`config.mk`:
```
export PLATFORM = ihp-sg13g2
export DESIGN_NAME = hazard_stall_unit
export DESIGN_NICKNAME = d
export VERILOG_FILES = /design/src/rtl/hazard_stall_unit.sv
export SDC_FILE = /design/constraint.sdc
export NUM_CORES = 1
export LEC_CHECK = 0
export ABC_AREA = 1
export CAP_MARGIN = 10
export CORE_AREA = 18 18 81 84
export DETAILED_ROUTE_END_ITERATION = 8
export DIE_AREA = 0 0 99 102
export DONT_BUFFER_PORTS = 1
export SLEW_MARGIN = 10
export SYNTH_ARGS = -nofsm -noshare
export SYNTH_HDL_FRONTEND = slang
export SYNTH_SLANG_ARGS = --single-unit
```
`constraint.sdc`:
```
create_clock -name clk -period 1 [get_ports clk]
set_input_delay 0.05 -clock clk [delete_from_list [all_inputs] [get_ports clk]]
set_output_delay 0.05 -clock clk [all_outputs]
set_load 0.1 [all_outputs]
```
`src/rtl/hazard_stall_unit.sv`:
```
// Load-use, branch-squash and multi-cycle freeze control; combinational outputs, registered RUN/MC_BUSY state.
// Optional HAZARD_PERF_CNT_EN adds 32-bit wrapping perf counters (perf_load_use, perf_mc_stall, perf_flush).
module hazard_stall_unit #(
  parameter int REG_ADDR_W = 5,
  parameter int MC_TIMEOUT = 64
) (
  input  logic                  clk,
  input  logic                  rst_n,
  input  logic [REG_ADDR_W-1:0] if_id_rs1,
  input  logic [REG_ADDR_W-1:0] if_id_rs2,
  input  logic [REG_ADDR_W-1:0] id_ex_rd,
  input  logic                  id_ex_memread,
  input  logic                  branch_taken,
  input  logic                  mc_start,
  input  logic                  mc_done,
  output logic                  pc_write,
  output logic                  if_id_write,
  output logic                  id_ex_write,
  output logic                  if_id_flush,
  output logic                  id_ex_flush,
  output logic                  ex_mem_flush,
  output logic                  mc_busy,
`ifdef HAZARD_PERF_CNT_EN
  output logic [31:0]           perf_load_use,
  output logic [31:0]           perf_mc_stall,
  output logic [31:0]           perf_flush,
`endif
  output logic                  mc_timeout
);

  localparam int CNT_W = $clog2(MC_TIMEOUT + 1);
  localparam logic [CNT_W-1:0] CNT_LAST = CNT_W'(MC_TIMEOUT - 1);

  typedef enum logic {RUN, MC_BUSY} state_t;

  state_t           r_state;
  logic [CNT_W-1:0] r_cnt;
  state_t           w_state_nxt;
  logic [CNT_W-1:0] w_cnt_nxt;
  logic             w_load_use;
  logic             w_lu_bubble;
  logic             w_br_flush;

  assign w_load_use = id_ex_memread && (id_ex_rd != '0) &&
                      ((id_ex_rd == if_id_rs1) || (id_ex_rd == if_id_rs2));

  always_comb begin
    pc_write     = 1'b1;
    if_id_write  = 1'b1;
    id_ex_write  = 1'b1;
    if_id_flush  = 1'b0;
    id_ex_flush  = 1'b0;
    ex_mem_flush = 1'b0;
    mc_busy      = 1'b0;
    mc_timeout   = 1'b0;
    w_lu_bubble  = 1'b0;
    w_br_flush   = 1'b0;
    w_state_nxt  = r_state;
    w_cnt_nxt    = r_cnt;
    if (!rst_n) begin
      pc_write     = 1'b0;
      if_id_write  = 1'b0;
      id_ex_write  = 1'b0;
      if_id_flush  = 1'b1;
      id_ex_flush  = 1'b1;
      ex_mem_flush = 1'b1;
      w_state_nxt  = RUN;
      w_cnt_nxt    = '0;
    end else if (r_state == RUN) begin
      if (branch_taken) begin
        if_id_flush = 1'b1;
        id_ex_flush = 1'b1;
        w_br_flush  = 1'b1;
      end else if (mc_start && !mc_done) begin
        pc_write     = 1'b0;
        if_id_write  = 1'b0;
        id_ex_write  = 1'b0;
        ex_mem_flush = 1'b1;
        w_state_nxt  = MC_BUSY;
        w_cnt_nxt    = CNT_W'(1);
      end else if (!mc_start && w_load_use) begin
        pc_write    = 1'b0;
        if_id_write = 1'b0;
        id_ex_flush = 1'b1;
        w_lu_bubble = 1'b1;
      end
    end else begin
      mc_busy = 1'b1;
      if (mc_done) begin
        // Release lets the result into EX/MEM; a pending load-use still gets its bubble.
        w_state_nxt = RUN;
        w_cnt_nxt   = '0;
        if (w_load_use) begin
          pc_write    = 1'b0;
          if_id_write = 1'b0;
          id_ex_flush = 1'b1;
          w_lu_bubble = 1'b1;
        end
      end else if (r_cnt == CNT_LAST) begin
        mc_timeout   = 1'b1;
        ex_mem_flush = 1'b1;
        w_state_nxt  = RUN;
        w_cnt_nxt    = '0;
      end else begin
        pc_write     = 1'b0;
        if_id_write  = 1'b0;
        id_ex_write  = 1'b0;
        ex_mem_flush = 1'b1;
        w_cnt_nxt    = r_cnt + CNT_W'(1);
      end
    end
  end

  always_ff @(posedge clk or negedge rst_n) begin
    if (!rst_n) begin
      r_state <= RUN;
      r_cnt   <= '0;
    end else begin
      r_state <= w_state_nxt;
      r_cnt   <= w_cnt_nxt;
    end
  end

`ifdef HAZARD_PERF_CNT_EN
  logic [31:0] r_perf_lu;
  logic [31:0] r_perf_mc;
  logic [31:0] r_perf_fl;

  always_ff @(posedge clk or negedge rst_n) begin
    if (!rst_n) begin
      r_perf_lu <= '0;
      r_perf_mc <= '0;
      r_perf_fl <= '0;
    end else begin
      if (w_lu_bubble) r_perf_lu <= r_perf_lu + 32'd1;
      if (mc_busy)     r_perf_mc <= r_perf_mc + 32'd1;
      if (w_br_flush)  r_perf_fl <= r_perf_fl + 32'd1;
    end
  end

  assign perf_load_use = r_perf_lu;
  assign perf_mc_stall = r_perf_mc;
  assign perf_flush    = r_perf_fl;
`endif

endmodule

```
`ihp-sg13g2_excerpts/config.mk`:
```
# From ihp-sg13g2/config.mk (excerpt)
# A value set with ?= is a default, which the design's own settings replace.
export DONT_USE_CELLS += \
sg13g2_lgcp_1 \
sg13g2_sighold \
sg13g2_slgcp_1 \
sg13g2_dfrbp_2
export CORE_MARGIN ?= 17.5
export PLACE_DENSITY ?= 0.65
export MIN_ROUTING_LAYER    ?= Metal2
export MAX_ROUTING_LAYER    ?= Metal5
```
`ihp-sg13g2_excerpts/tech.lef`:
```
# From ihp-sg13g2/lef/sg13g2_tech.lef (excerpt)
LAYER Metal1
  TYPE ROUTING ;
  DIRECTION HORIZONTAL ;
  PITCH 0.42 ;
  WIDTH 0.16 ;
END Metal1
LAYER Metal2
  TYPE ROUTING ;
  DIRECTION VERTICAL ;
  PITCH 0.48 ;
  WIDTH 0.20 ;
END Metal2
LAYER Metal3
  TYPE ROUTING ;
  DIRECTION HORIZONTAL ;
  PITCH 0.42 ;
  WIDTH 0.20 ;
END Metal3
LAYER Metal4
  TYPE ROUTING ;
  DIRECTION VERTICAL ;
  PITCH 0.48 ;
  WIDTH 0.20 ;
END Metal4
LAYER Metal5
  TYPE ROUTING ;
  DIRECTION HORIZONTAL ;
  PITCH 0.42 ;
  WIDTH 0.20 ;
END Metal5
# From ihp-sg13g2/lef/sg13g2_stdcell.lef (excerpt)
SITE CoreSite
  CLASS CORE ;
  SIZE 0.48 BY 3.78 ;
END CoreSite
```
`ihp-sg13g2_excerpts/setRC.tcl`:
```
# From ihp-sg13g2/setRC.tcl (excerpt)
# kohm/um and pF/um, for estimates until the routed wires are extracted.
set_layer_rc -layer Metal2 -resistance 2.53519E-03 -capacitance 1.69121E-04
set_layer_rc -layer Metal3 -resistance 1.54329E-03 -capacitance 1.82832E-04
set_layer_rc -layer Metal4 -resistance 6.31424E-04 -capacitance 1.66454E-04
set_layer_rc -layer Metal5 -resistance 6.84051E-04 -capacitance 8.57431E-05
set_wire_rc -signal -resistance 2.07259E-03 -capacitance 1.73072E-04
set_wire_rc -clock -resistance 2.48603E-03 -capacitance 1.44812E-04
```
`ihp-sg13g2_excerpts/cells.lib`:
```
/* Excerpt of the cell library that the flow read, with its values unchanged. Cells: for some kinds
   of gate, the type with the most total area after synthesis of the first run. Some cells of the
   worst setup path after synthesis of the first run are included. Delay tables are given for some
   arcs of that path. Everything else is left out. */
/* ihp-sg13g2/lib/sg13g2_stdcell_typ_1p20V_25C.lib */
library (sg13g2_stdcell_typ_1p20V_25C) {
  delay_model : table_lookup;
  capacitive_load_unit (1,pf);
  leakage_power_unit : "1pW";
  time_unit : "1ns";
  voltage_unit : "1V";
  input_threshold_pct_fall : 50;
  input_threshold_pct_rise : 50;
  nom_temperature : 25;
  nom_voltage : 1.2;
  output_threshold_pct_fall : 50;
  output_threshold_pct_rise : 50;
  slew_lower_threshold_pct_fall : 20;
  slew_lower_threshold_pct_rise : 20;
  slew_upper_threshold_pct_fall : 80;
  slew_upper_threshold_pct_rise : 80;
  operating_conditions (sg13g2_stdcell_typ_1p20V_25C) {
    process : 1;
    temperature : 25;
    voltage : 1.2;
  }
  lu_table_template (TIMING_DELAY_7x7ds1) {
    variable_1 : input_net_transition;
    variable_2 : total_output_net_capacitance;
  }
  cell (sg13g2_dfrbpq_1) {
    area : 48.9888;
    cell_leakage_power : 510.516;
    pin (Q) {
      direction : "output";
      function : "IQ";
      timing () {
        related_pin : "CLK";
        timing_sense : non_unate;
        timing_type : rising_edge;
        cell_rise (TIMING_DELAY_7x7ds1) {
          index_1 ("0.0186, 0.0966, 0.174, 0.3294, 0.6408, 1.263, 2.5074");
          index_2 ("0.001, 0.0234, 0.039, 0.0648, 0.108, 0.18, 0.3");
          values ( \
            "0.156312, 0.221556, 0.264872, 0.336742, 0.456284, 0.655461, 0.98727", \
            "0.193883, 0.259702, 0.303134, 0.374646, 0.494267, 0.693571, 1.02603", \
            "0.219552, 0.28525, 0.328671, 0.400172, 0.519756, 0.718981, 1.05283", \
            "0.258003, 0.323679, 0.367198, 0.438686, 0.558207, 0.75734, 1.0894", \
            "0.313349, 0.378983, 0.422406, 0.494019, 0.613563, 0.812697, 1.14462", \
            "0.389671, 0.455303, 0.498808, 0.570266, 0.689911, 0.889149, 1.22102", \
            "0.492522, 0.55849, 0.601935, 0.673454, 0.793027, 0.992345, 1.32417" \
          );
        }
      }
    }
    pin (CLK) {
      direction : "input";
      capacitance : 0.00276968;
    }
    pin (D) {
      direction : "input";
      capacitance : 0.00141962;
    }
    pin (RESET_B) {
      direction : "input";
      capacitance : 0.00508666;
    }
    ff (IQ,IQN) {
      clear : "RESET_B'";
      clocked_on : "CLK";
      next_state : "D";
    }
  }
  cell (sg13g2_inv_1) {
    area : 5.4432;
    cell_leakage_power : 63.0032;
    pin (Y) {
      direction : "output";
      function : "!(A)";
      timing () {
        related_pin : "A";
        timing_sense : negative_unate;
        timing_type : combinational;
        cell_rise (TIMING_DELAY_7x7ds1) {
          index_1 ("0.0186, 0.0966, 0.174, 0.3294, 0.6408, 1.263, 2.5074");
          index_2 ("0.001, 0.0234, 0.039, 0.0648, 0.108, 0.18, 0.3");
          values ( \
            "0.0205647, 0.0848969, 0.128137, 0.199515, 0.318905, 0.518173, 0.849492", \
            "0.0398334, 0.127379, 0.172342, 0.243951, 0.363448, 0.563548, 0.894211", \
            "0.0494593, 0.16103, 0.211237, 0.285953, 0.405855, 0.604919, 0.93662", \
            "0.06145, 0.213087, 0.276414, 0.363301, 0.491278, 0.693125, 1.02497", \
            "0.0755205, 0.288689, 0.374069, 0.487653, 0.64212, 0.86334, 1.20383", \
            "0.0904964, 0.386189, 0.508826, 0.663145, 0.869187, 1.1435, 1.52963", \
            "0.103076, 0.507299, 0.680755, 0.904929, 1.19043, 1.56201, 2.05537" \
          );
        }
      }
    }
    pin (A) {
      direction : "input";
      capacitance : 0.00286745;
    }
  }
  cell (sg13g2_nand2_1) {
    area : 7.2576;
    cell_leakage_power : 81.2456;
    pin (Y) {
      direction : "output";
      function : "!(A*B)";
      timing () {
        related_pin : "B";
        timing_sense : negative_unate;
        timing_type : combinational;
        cell_rise (TIMING_DELAY_7x7ds1) {
          index_1 ("0.0186, 0.0966, 0.174, 0.3294, 0.6408, 1.263, 2.5074");
          index_2 ("0.001, 0.0234, 0.039, 0.0648, 0.108, 0.18, 0.3");
          values ( \
            "0.0264791, 0.090237, 0.133536, 0.204924, 0.324401, 0.523744, 0.855106", \
            "0.0522366, 0.133473, 0.178013, 0.249646, 0.36911, 0.568743, 0.899858", \
            "0.0659379, 0.1681, 0.217453, 0.29175, 0.411651, 0.610547, 0.942475", \
            "0.0840519, 0.222351, 0.284003, 0.369849, 0.497313, 0.699015, 1.03054", \
            "0.106256, 0.301444, 0.384298, 0.495999, 0.649235, 0.869541, 1.20945", \
            "0.131124, 0.403961, 0.522651, 0.673976, 0.877915, 1.15026, 1.53505", \
            "0.154918, 0.530652, 0.699457, 0.919187, 1.20134, 1.57142, 2.06205" \
          );
        }
      }
    }
    pin (A) {
      direction : "input";
      capacitance : 0.00288593;
    }
    pin (B) {
      direction : "input";
      capacitance : 0.00297812;
    }
  }
  cell (sg13g2_nor2_1) {
    area : 7.2576;
    cell_leakage_power : 82.9235;
    pin (Y) {
      direction : "output";
      function : "!(A+B)";
    }
    pin (A) {
      direction : "input";
      capacitance : 0.00304068;
    }
    pin (B) {
      direction : "input";
      capacitance : 0.00291906;
    }
  }
  cell (sg13g2_xnor2_1) {
    area : 14.5152;
    cell_leakage_power : 194.767;
    pin (Y) {
      direction : "output";
      function : "!(A^B)";
    }
    pin (A) {
      direction : "input";
      capacitance : 0.00562179;
    }
    pin (B) {
      direction : "input";
      capacitance : 0.00508831;
    }
  }
}
```
Use of the excerpt's cells after synthesis of the first run
{"cell_type": "dfrbpq_1", "count": 8, "total_area_um2": 391.9}
{"cell_type": "nand2_1", "count": 16, "total_area_um2": 116.1}
{"cell_type": "xnor2_1", "count": 7, "total_area_um2": 101.6}
{"cell_type": "nor2_1", "count": 11, "total_area_um2": 79.8}
{"cell_type": "inv_1", "count": 12, "total_area_um2": 65.3}
{"cell_type": "other types (13)", "count": 36, "total_area_um2": 355.6}
{"cell_type": "all cells", "count": 90, "total_area_um2": 1110.4}

Cell delays on the worst setup path before layout of the first run
No wires, ideal clock.
{"block": "synth_path_start", "path_type": "reg2out", "launch_clock_arrival_ns": 0.0000}
{"cell_type": "dfrbpq_1", "pins": "CLK -> Q", "edges": "rise -> rise", "in_slew_ns": 0.0000, "fanout": 5, "load_pF": 0.0148, "cell_delay_ns": 0.1874, "out_arrival_ns": 0.1874}
{"cell_type": "nand2_1", "pins": "A -> Y", "edges": "rise -> fall", "in_slew_ns": 0.0700, "fanout": 2, "load_pF": 0.0057, "cell_delay_ns": 0.0673, "out_arrival_ns": 0.2547}
{"cell_type": "inv_1", "pins": "A -> Y", "edges": "fall -> rise", "in_slew_ns": 0.0531, "fanout": 4, "load_pF": 0.1093, "cell_delay_ns": 0.3422, "out_arrival_ns": 0.5969}
{"cell_type": "nand3_1", "pins": "B -> Y", "edges": "rise -> fall", "in_slew_ns": 0.4457, "fanout": 1, "load_pF": 0.0029, "cell_delay_ns": 0.1489, "out_arrival_ns": 0.7458}
{"cell_type": "nand2_1", "pins": "B -> Y", "edges": "fall -> rise", "in_slew_ns": 0.1032, "fanout": 2, "load_pF": 0.1023, "cell_delay_ns": 0.3570, "out_arrival_ns": 1.1028}
{"cell_type": "buf_1", "pins": "A -> X", "edges": "rise -> rise", "in_slew_ns": 0.4255, "fanout": 1, "load_pF": 0.1000, "cell_delay_ns": 0.4296, "out_arrival_ns": 1.5324}
{"block": "synth_capture", "arrival_ns": 1.5324, "required_time_ns": 0.9500, "slack_ns": -0.5824}

==> run summary, run 1 <==
post-route ant nets: 0
final hold vios: 0
critical-path cell list: nand3_1 > nor2_2 > nand3_1 > nor2_2 > nor2_2 > inv_1 > nand3_1 > nand2_2 > buf_16
Metal4 WL post-DR: 27 um
failing checks: negative setup slack
FILL cells: 275
sw frac: 24.3%
initial antenna violation count: 0
Syn Area/Cell: 12.3 um^2
Seq pwr share: 57.8%
top_reg_cell synth: dfrbpq_1
max-fanout violation count: 0
top-count cell post-synth: nand2_1
post-route setup slack: -104 ps
fin. max-slew vios: 0
reg2reg setup slack: 110 ps
Initial Util: 27.7%
part of the Yosys area used for sequential elements: 35.3%
worst endpoint required time: 950 ps
kind of critical path: reg -> out
WHS: 48.9 ps
cell-internal power: 0.579 mW
synthesized flop and latch total: 8
Yosys top cell by area: dfrbpq_1
I/O Buffers: 0
GRT overflow: 0
Crit path buffers/inverters: 2
Yosys top cell area share: 35.3%
clock power share: 18.4%
Final Setup Violations: 4
Post-Route Skew: 7.86 ps
Reg clk slew, reported paths: 40 ps
Routability Congestion: 0.596
# diodes: 0
vias in the first global route: 662
Die H: 102 um
setup_tns: -345 ps
Via density: 5.50
CP max-delay cell: dfrbpq_2
first-pass GRT wire length: 4280 um
DRC violations left: 0
Worst Max-Slew Pin Slew: 245 ps
Synth area leaders: dfrbpq_1 35%, nand2_1 10%, xnor2_1 9.2%
Post-Layout Cell Count: 113
Syn Std Cell Area: 1110 um^2
Total GRT Usage: 3.88%
area of the multi-input gates: 673 um^2
Core Util, Final: 36.0%
Switch Pwr: 0.186 mW
Inserted Clock Buffers: 3
CP Capture Type: primary output
PwrDens: 530 nW/um^2
worst skew pair latency: 160 ps
Clock Path Buffers: 2
synthesized instance count: 90
CTS tree: built
Place WS: 17.5 ps
commonest cells in the netlist: 16 x nand2_1, 12 x inv_1, 11 x nor2_1
CP Max Fanout: 2
flip-flop and latch area: 396 um^2
die area: 10,100 um^2
core area: 4010 um^2
Metal3 routed wirelength: 1290 um
min-delay worst type: in -> reg
Top Family by Delay on Critical Path: simple AND/OR/NAND/NOR gates
FMAX: 906 MHz
Well Taps: 0
# clock sinks: 8
CP peak stage delay: 190 ps
crit path time final: 1100 ps
max-cap viol count: 0
final net count: 135
count of cell types in the netlist: 18
Iteration-0 DRC Markers: 53
Area growth, synth to finish: 30.1%
Syn Nets: 111
WL per Instance: 22.6 um
number of detailed-route iterations in the first pass: 4
routed length on Metal2: 1240 um
status: complete, but fails checks
final WL: 2560 um
share of cells above drive strength 1: 20.4%
maximum VDD drop: 0.00732 V
synth warn: 1
Placed Cells: 101
I/O pin count: 29
Die X: 99 um
HPWL Detailed: 2020 um
fin crit share: 110%
FP Rows: 17
startpoint types: flop
Comb power frac: 23.9%
largest net degree at the start of global routing: 9
Leak Pwr: 166 nW
root buf cell: buf_2
arrival time worst endpoint: 1050 ps
DR vias: 622
slew margin rel.: 90.2%
RSZ-0062 raised after global routing: yes
H-tree depth: 1
## power by group through the flow
| stage | sequential (mW) | clock (mW) | combinational, mW |
|---|---|---|---|
| after CTS | 0.442 | 0.146 | 0.182 |
| after floorplan | 0.450 | 0 | 0.128 |
| after detailed placement | 0.448 | 0 | 0.171 |
| final | 0.442 | 0.141 | 0.183 |
| after global routing | 0.441 | 0.162 | 0.196 |
| after global placement | 0.448 | 0 | 0.169 |
## flip-flops by register name, summed over array words and instances, names as in the netlist
| name | count |
|---|---|
| r_cnt | 7 |
| r_state | 1 |
## worst register-to-register path, stage delays in order (launching register included)
cell      delay, ps
dfrbpq_1        220
nor2_1          120
nor2b_2         210
inv_1            90
a21oi_1          90
nor2_1           40
## final timing paths
path	from	endpoint	cells past startpoint
hold / removal	mc_done	r_cnt[2]	3
setup / recovery	r_cnt[0]	pc_write	9
setup reg to reg	r_state	r_cnt[1]	5
max in group asynchronous	rst_n	r_cnt[2]	1
hold reg to reg	r_cnt[5]	r_cnt[5]	2
min in group asynchronous	rst_n	r_cnt[4]	1
## metal layers
metal | part of all wire, % | global-route usage [%]
Metal5 | 0 | 0
Metal4 | 1.1 | 0
Metal3 | 50 | 6.73
Metal2 | 49 | 8.98
## cell usage in the layout, fill, tap and decap left out, drive strengths merged
master and instances:
a21oi 7, and2 1, and3 1, buf 22
dfrbpq 8, dlygate4sd3 2, inv 12, nand2 16
nand2b 2, nand3 6, nand4 2, nor2 13
nor2b 2, nor3 3, o21ai 6, xnor2 7
xor2 3
## layout make-up
cell class / instances / area share, %
Multi-Input combinational cell: 69 / 46.6
Sequential cell: 8 / 27.4
Timing Repair Buffer: 20 / 19.0
Inverter: 12 / 4.65
Clock buffer: 4 / 2.39
## kinds of logic (layout without fill, tap and decap cells)
| kind of cell | Yosys count | after routing | share of synthesized area, % |
|---|---|---|---|
| buf+inv | 13 | 36 | 6.54 |
| flops | 8 | 8 | 35.3 |
| compound gates | 13 | 13 | 10.6 |
| simple gates | 46 | 46 | 34.5 |
| xor+xnor | 10 | 10 | 13.1 |
## through the flow
step                area (um^2)  power, mW
floorplan                  1150      0.577
global placement           1320      0.617
detailed placement         1320      0.620
CTS                        1420      0.769
global route               1440      0.798
finish                     1440      0.765
## repair_timing
item / 4_1_cts / 5_1_grt
resized for setup: 3 / 0
endpoints found under the setup margin: 4 / 6
hold buffers: 2 / 0
setup buffers: 3 / 5
pin swaps: 6 / 2
endpoints found under the hold margin: 9 / 0
(Power assumes the default switching activity.)
==> run 2, diff against run 1 <==
CTS_BUF_LIST = sg13g2_buf_8   (was default)
==> run summary, run 2 (synthesis results as in run 1) <==
Placed Cells: 101
DRC violations left: 0
Die X: 99 um
number of detailed-route iterations in the first pass: 4
Metal3 routed wirelength: 1220 um
worst skew pair latency: 120 ps
max-fanout violation count: 0
max-cap viol count: 0
min-delay worst type: in -> async
GRT overflow: 0
Leak Pwr: 166 nW
final WL: 2430 um
Total GRT Usage: 3.67%
worst endpoint required time: 950 ps
Worst Max-Slew Pin Slew: 244 ps
Inserted Clock Buffers: 3
die area: 10,100 um^2
Largest regs: r_cnt x7, r_state x1
routed length on Metal2: 1200 um
fin. max-slew vios: 0
post-route ant nets: 0
hold buffers post-CTS: 0
Clock Path Buffers: 2
post-route setup slack: -65.0 ps
Reg clk slew, reported paths: 20 ps
most frequent cells in the layout: 14 x nand2_1, 12 x inv_1, 9 x nor2_1, 9 x buf_1, 7 x xnor2_1
FP Rows: 17
slew margin rel.: 90.3%
RSZ-0062 raised after global routing: yes
fin crit share: 106%
CP Max Fanout: 2
DR vias: 598
flip-flop and latch area: 396 um^2
Via density: 5.49
Initial Util: 27.7%
Well Taps: 0
largest net degree at the start of global routing: 13
status: complete, but fails checks
Metal4 WL post-DR: 13 um
CTS tree: built
startpoint types: flop
Routability Congestion: 0.596
Biggest register: r_cnt
arrival time worst endpoint: 1010 ps
area of the multi-input gates: 673 um^2
vias in the first global route: 644
crit path time final: 1060 ps
setup_tns: -191 ps
H-tree depth: 1
area post-placement: 1320 um^2
WL per Instance: 22.3 um
first-pass GRT wire length: 4080 um
failing checks: negative setup slack
FILL cells: 278
Final Cell Area: 1440 um^2
# diodes: 0
kind of critical path: reg -> out
PwrDens: 647 nW/um^2
I/O pin count: 29
CP Capture Type: primary output
HPWL Detailed: 2020 um
Iteration-0 DRC Markers: 31
core area: 4010 um^2
final net count: 131
# clock sinks: 8
FMAX: 939 MHz
Largest register FFs: 7
most common cell after layout, fill and taps aside: nand2_1
Die H: 102 um
final hold vios: 0
Post-Route Skew: 1.95 ps
I/O Buffers: 0
Final Setup Violations: 4
root buf cell: buf_8
Area growth, synth to finish: 29.6%
share of cells above drive strength 1: 21.1%
Tot Pwr: 0.931 mW
Post-Layout Cell Count: 109
maximum VDD drop: 0.00645 V
initial antenna violation count: 0
run 2: cell types whose count changed in the layout (fill, tap and decap cells not counted):
cell and delta:
buf_1 -3, buf_2 -3, buf_8 +3, dlygate4sd3_1 -2, inv_1 +1
run 2: cell type report:
type,instances,area share [%]
Inverter,12,4.67
Clock buffer,3,4.92
Clock inverter,1,0.378
Sequential cell,8,27.5
Multi-Input combinational cell,69,46.8
Timing Repair Buffer,16,15.8
run 2: through the flow:
step | worst slack (ps) | utilization (%) | hold WS (ps)
2_1_floorplan | -195 | - | 141
3_3_place_gp | 48.2 | 33.0 | 153
3_5_place_dp | 17.5 | 33.0 | 152
4_1_cts | -62.3 | 35.5 | 23.1
5_1_grt | -211 | 35.9 | 19.4
6_report | -65.0 | 35.9 | 23.3
run 2: worst max-delay path: stages (launching register included):
cell and delay, ps:
dfrbpq_2 180, nand3_1 110, nor2_2 70, nand3_1 110
nor2_2 80, nor2_2 50, inv_1 30, nand3_1 80
nand2_2 70, buf_16 110
run 2: final timing paths:
kind                          start       end  slack, ps  cells after the start
setup / recovery           r_cnt[0]  pc_write        -60                      9
hold / removal                rst_n  r_cnt[4]         20                      0
setup reg to reg            r_state  r_cnt[1]        130                      5
hold reg to reg            r_cnt[5]  r_cnt[5]        320                      2
max in group asynchronous     rst_n  r_cnt[2]        950                      0
min in group clk              rst_n   r_state         30                      2
run 2: metal layers:
metal | vias to the layer above | global-route usage (%) | share of wire (%)
Metal2 | 262 | 8.37 | 49
Metal3 | 4 | 6.47 | 50
Metal4 | 0 | 0 | 0.54
Metal5 | - | 0 | 0
Metal1 | 332 | - | -
run 2: power breakdown:
part / switching [mW] / internal, mW
combinational: 0.109 / 0.0642
sequential: 0.00240 / 0.443
clock: 0.0893 / 0.223
run 2: timing repair:
action / 4_1_cts / 5_1_grt
setup buffers: 3 / 3
endpoints found under the setup margin: 4 / 4
endpoints found under the hold margin: 0 / 0
pin swaps: 6 / 2
gates resized for setup: 3 / 0
==> run 3, diff against run 2 <==
clock period = 1.1 ns   (was 1 ns; I/O delays follow)
==> run summary, run 3 (synthesis results as in run 1) <==
Largest regs: r_cnt x7, r_state x1
FILL cells: 263
slew margin rel.: 91.3%
Iteration-0 DRC Markers: 41
Metal4 WL post-DR: 70 um
H-tree depth: 1
kind of critical path: reg -> out
Largest register FFs: 7
routed length on Metal2: 1450 um
hold buffers post-CTS: 0
WL per Instance: 22.4 um
GRT overflow: 0
post-route ant nets: 0
Post-Route Skew: 0.462 ps
final hold vios: 0
CP Capture Type: primary output
share of cells above drive strength 1: 18.7%
DRC violations left: 0
min-delay worst type: in -> async
Clock Path Buffers: 2
Initial Util: 27.7%
Area growth, synth to finish: 29.1%
Die X: 99 um
final WL: 2400 um
Well Taps: 0
status: finished, final reports clean
CTS tree: built
DR vias: 635
initial antenna violation count: 0
Final Setup Violations: 0
Metal3 routed wirelength: 880 um
crit path time final: 1100 ps
Inserted Clock Buffers: 3
most frequent cells in the layout: 14 x nand2_1, 12 x inv_1, 10 x nor2_1
FF-to-FF path depth: 8
most common cell after layout, fill and taps aside: nand2_1
core area: 4010 um^2
vias in the first global route: 594
Via density: 5.93
Place WS: 58.0 ps
maximum VDD drop: 0.00236 V
I/O pin count: 29
RSZ-0062 raised after global routing: yes
largest net degree at the start of global routing: 13
final net count: 130
startpoint types: flop
area post-placement: 1320 um^2
worst skew pair latency: 120 ps
Worst Max-Slew Pin Slew: 218 ps
number of detailed-route iterations in the first pass: 4
FP Rows: 17
root buf cell: buf_8
Total GRT Usage: 3.63%
HPWL Detailed: 2030 um
CP Max Fanout: 2
# clock sinks: 8
first-pass GRT wire length: 3860 um
Biggest register: r_cnt
I/O Buffers: 0
post-route setup slack: 4.80 ps
max-fanout violation count: 0
Die H: 102 um
Routability Congestion: 0.540
WHS: 26.6 ps
# diodes: 0
Leak Pwr: 170 nW
worst endpoint required time: 1040 ps
reg2reg setup slack: 200 ps
PwrDens: 592 nW/um^2
FMAX: 913 MHz
Final Cell Area: 1430 um^2
arrival time worst endpoint: 1040 ps
die area: 10,100 um^2
fin crit share: 99.6%
Reg clk slew, reported paths: 20 ps
max-cap viol count: 0
fin. max-slew vios: 0
run 3: path summary, 6_finish.rpt:
kind	start	endpoint
min	rst_n	r_cnt[4]
min in group clk	rst_n	r_state
max reg2reg	r_cnt[0]	r_cnt[5]
max	r_cnt[0]	if_id_write
max in group asynchronous	rst_n	r_cnt[5]
min reg2reg	r_cnt[6]	r_cnt[6]
run 3: layout make-up:
| class | instances | area, um^2 | share of cell area, % |
|---|---|---|---|
| clock buffers | 3 | 70.8 | 4.94 |
| flip-flops and latches | 8 | 396 | 27.6 |
| inverters | 12 | 65.3 | 4.56 |
| repair buffers | 15 | 238 | 16.6 |
| multi-input cells | 69 | 664 | 46.3 |
run 3: per-layer routing:
metal	share of wire (%)	vias to the layer above	global-route usage [%]
Metal2	60	283	10.1
Metal1	-	330	-
Metal3	37	22	4.94
Metal5	0	-	0
Metal4	2.9	0	0
run 3: critical path: stages (launching register included):
cell	delay (ps)
dfrbpq_1	170
nand3_1	130
nor2_2	90
nand3_1	110
nor2_2	70
nor2_2	40
inv_1	30
nand3_1	80
nand2_2	70
buf_16	110
run 3: timing repair:
item                                    CTS  global route
endpoints found under the setup margin    3             4
endpoints found under the hold margin     0             0
resized for setup                         1             3
cloned                                    0             0
setup buffers                             3             2
pin swaps                                 4             2
run 3: power breakdown:
part / total, mW / internal [mW] / switching, mW
combinational: 0.163 / 0.0624 / 0.100
sequential: 0.404 / 0.402 / 0.00206
clock: 0.283 / 0.200 / 0.0822
total: 0.849 / 0.665 / 0.184
run 3: stage by stage:
step	utilization, %	power, mW	instances	setup TNS, ps
2_1_floorplan	-	0.519	90	-444
3_3_place_gp	32.8	0.564	99	0
3_5_place_dp	32.8	0.567	99	0
4_1_cts	35.2	0.852	105	-38.7
5_1_grt	35.7	0.879	107	-290
6_report	35.7	0.849	107	0
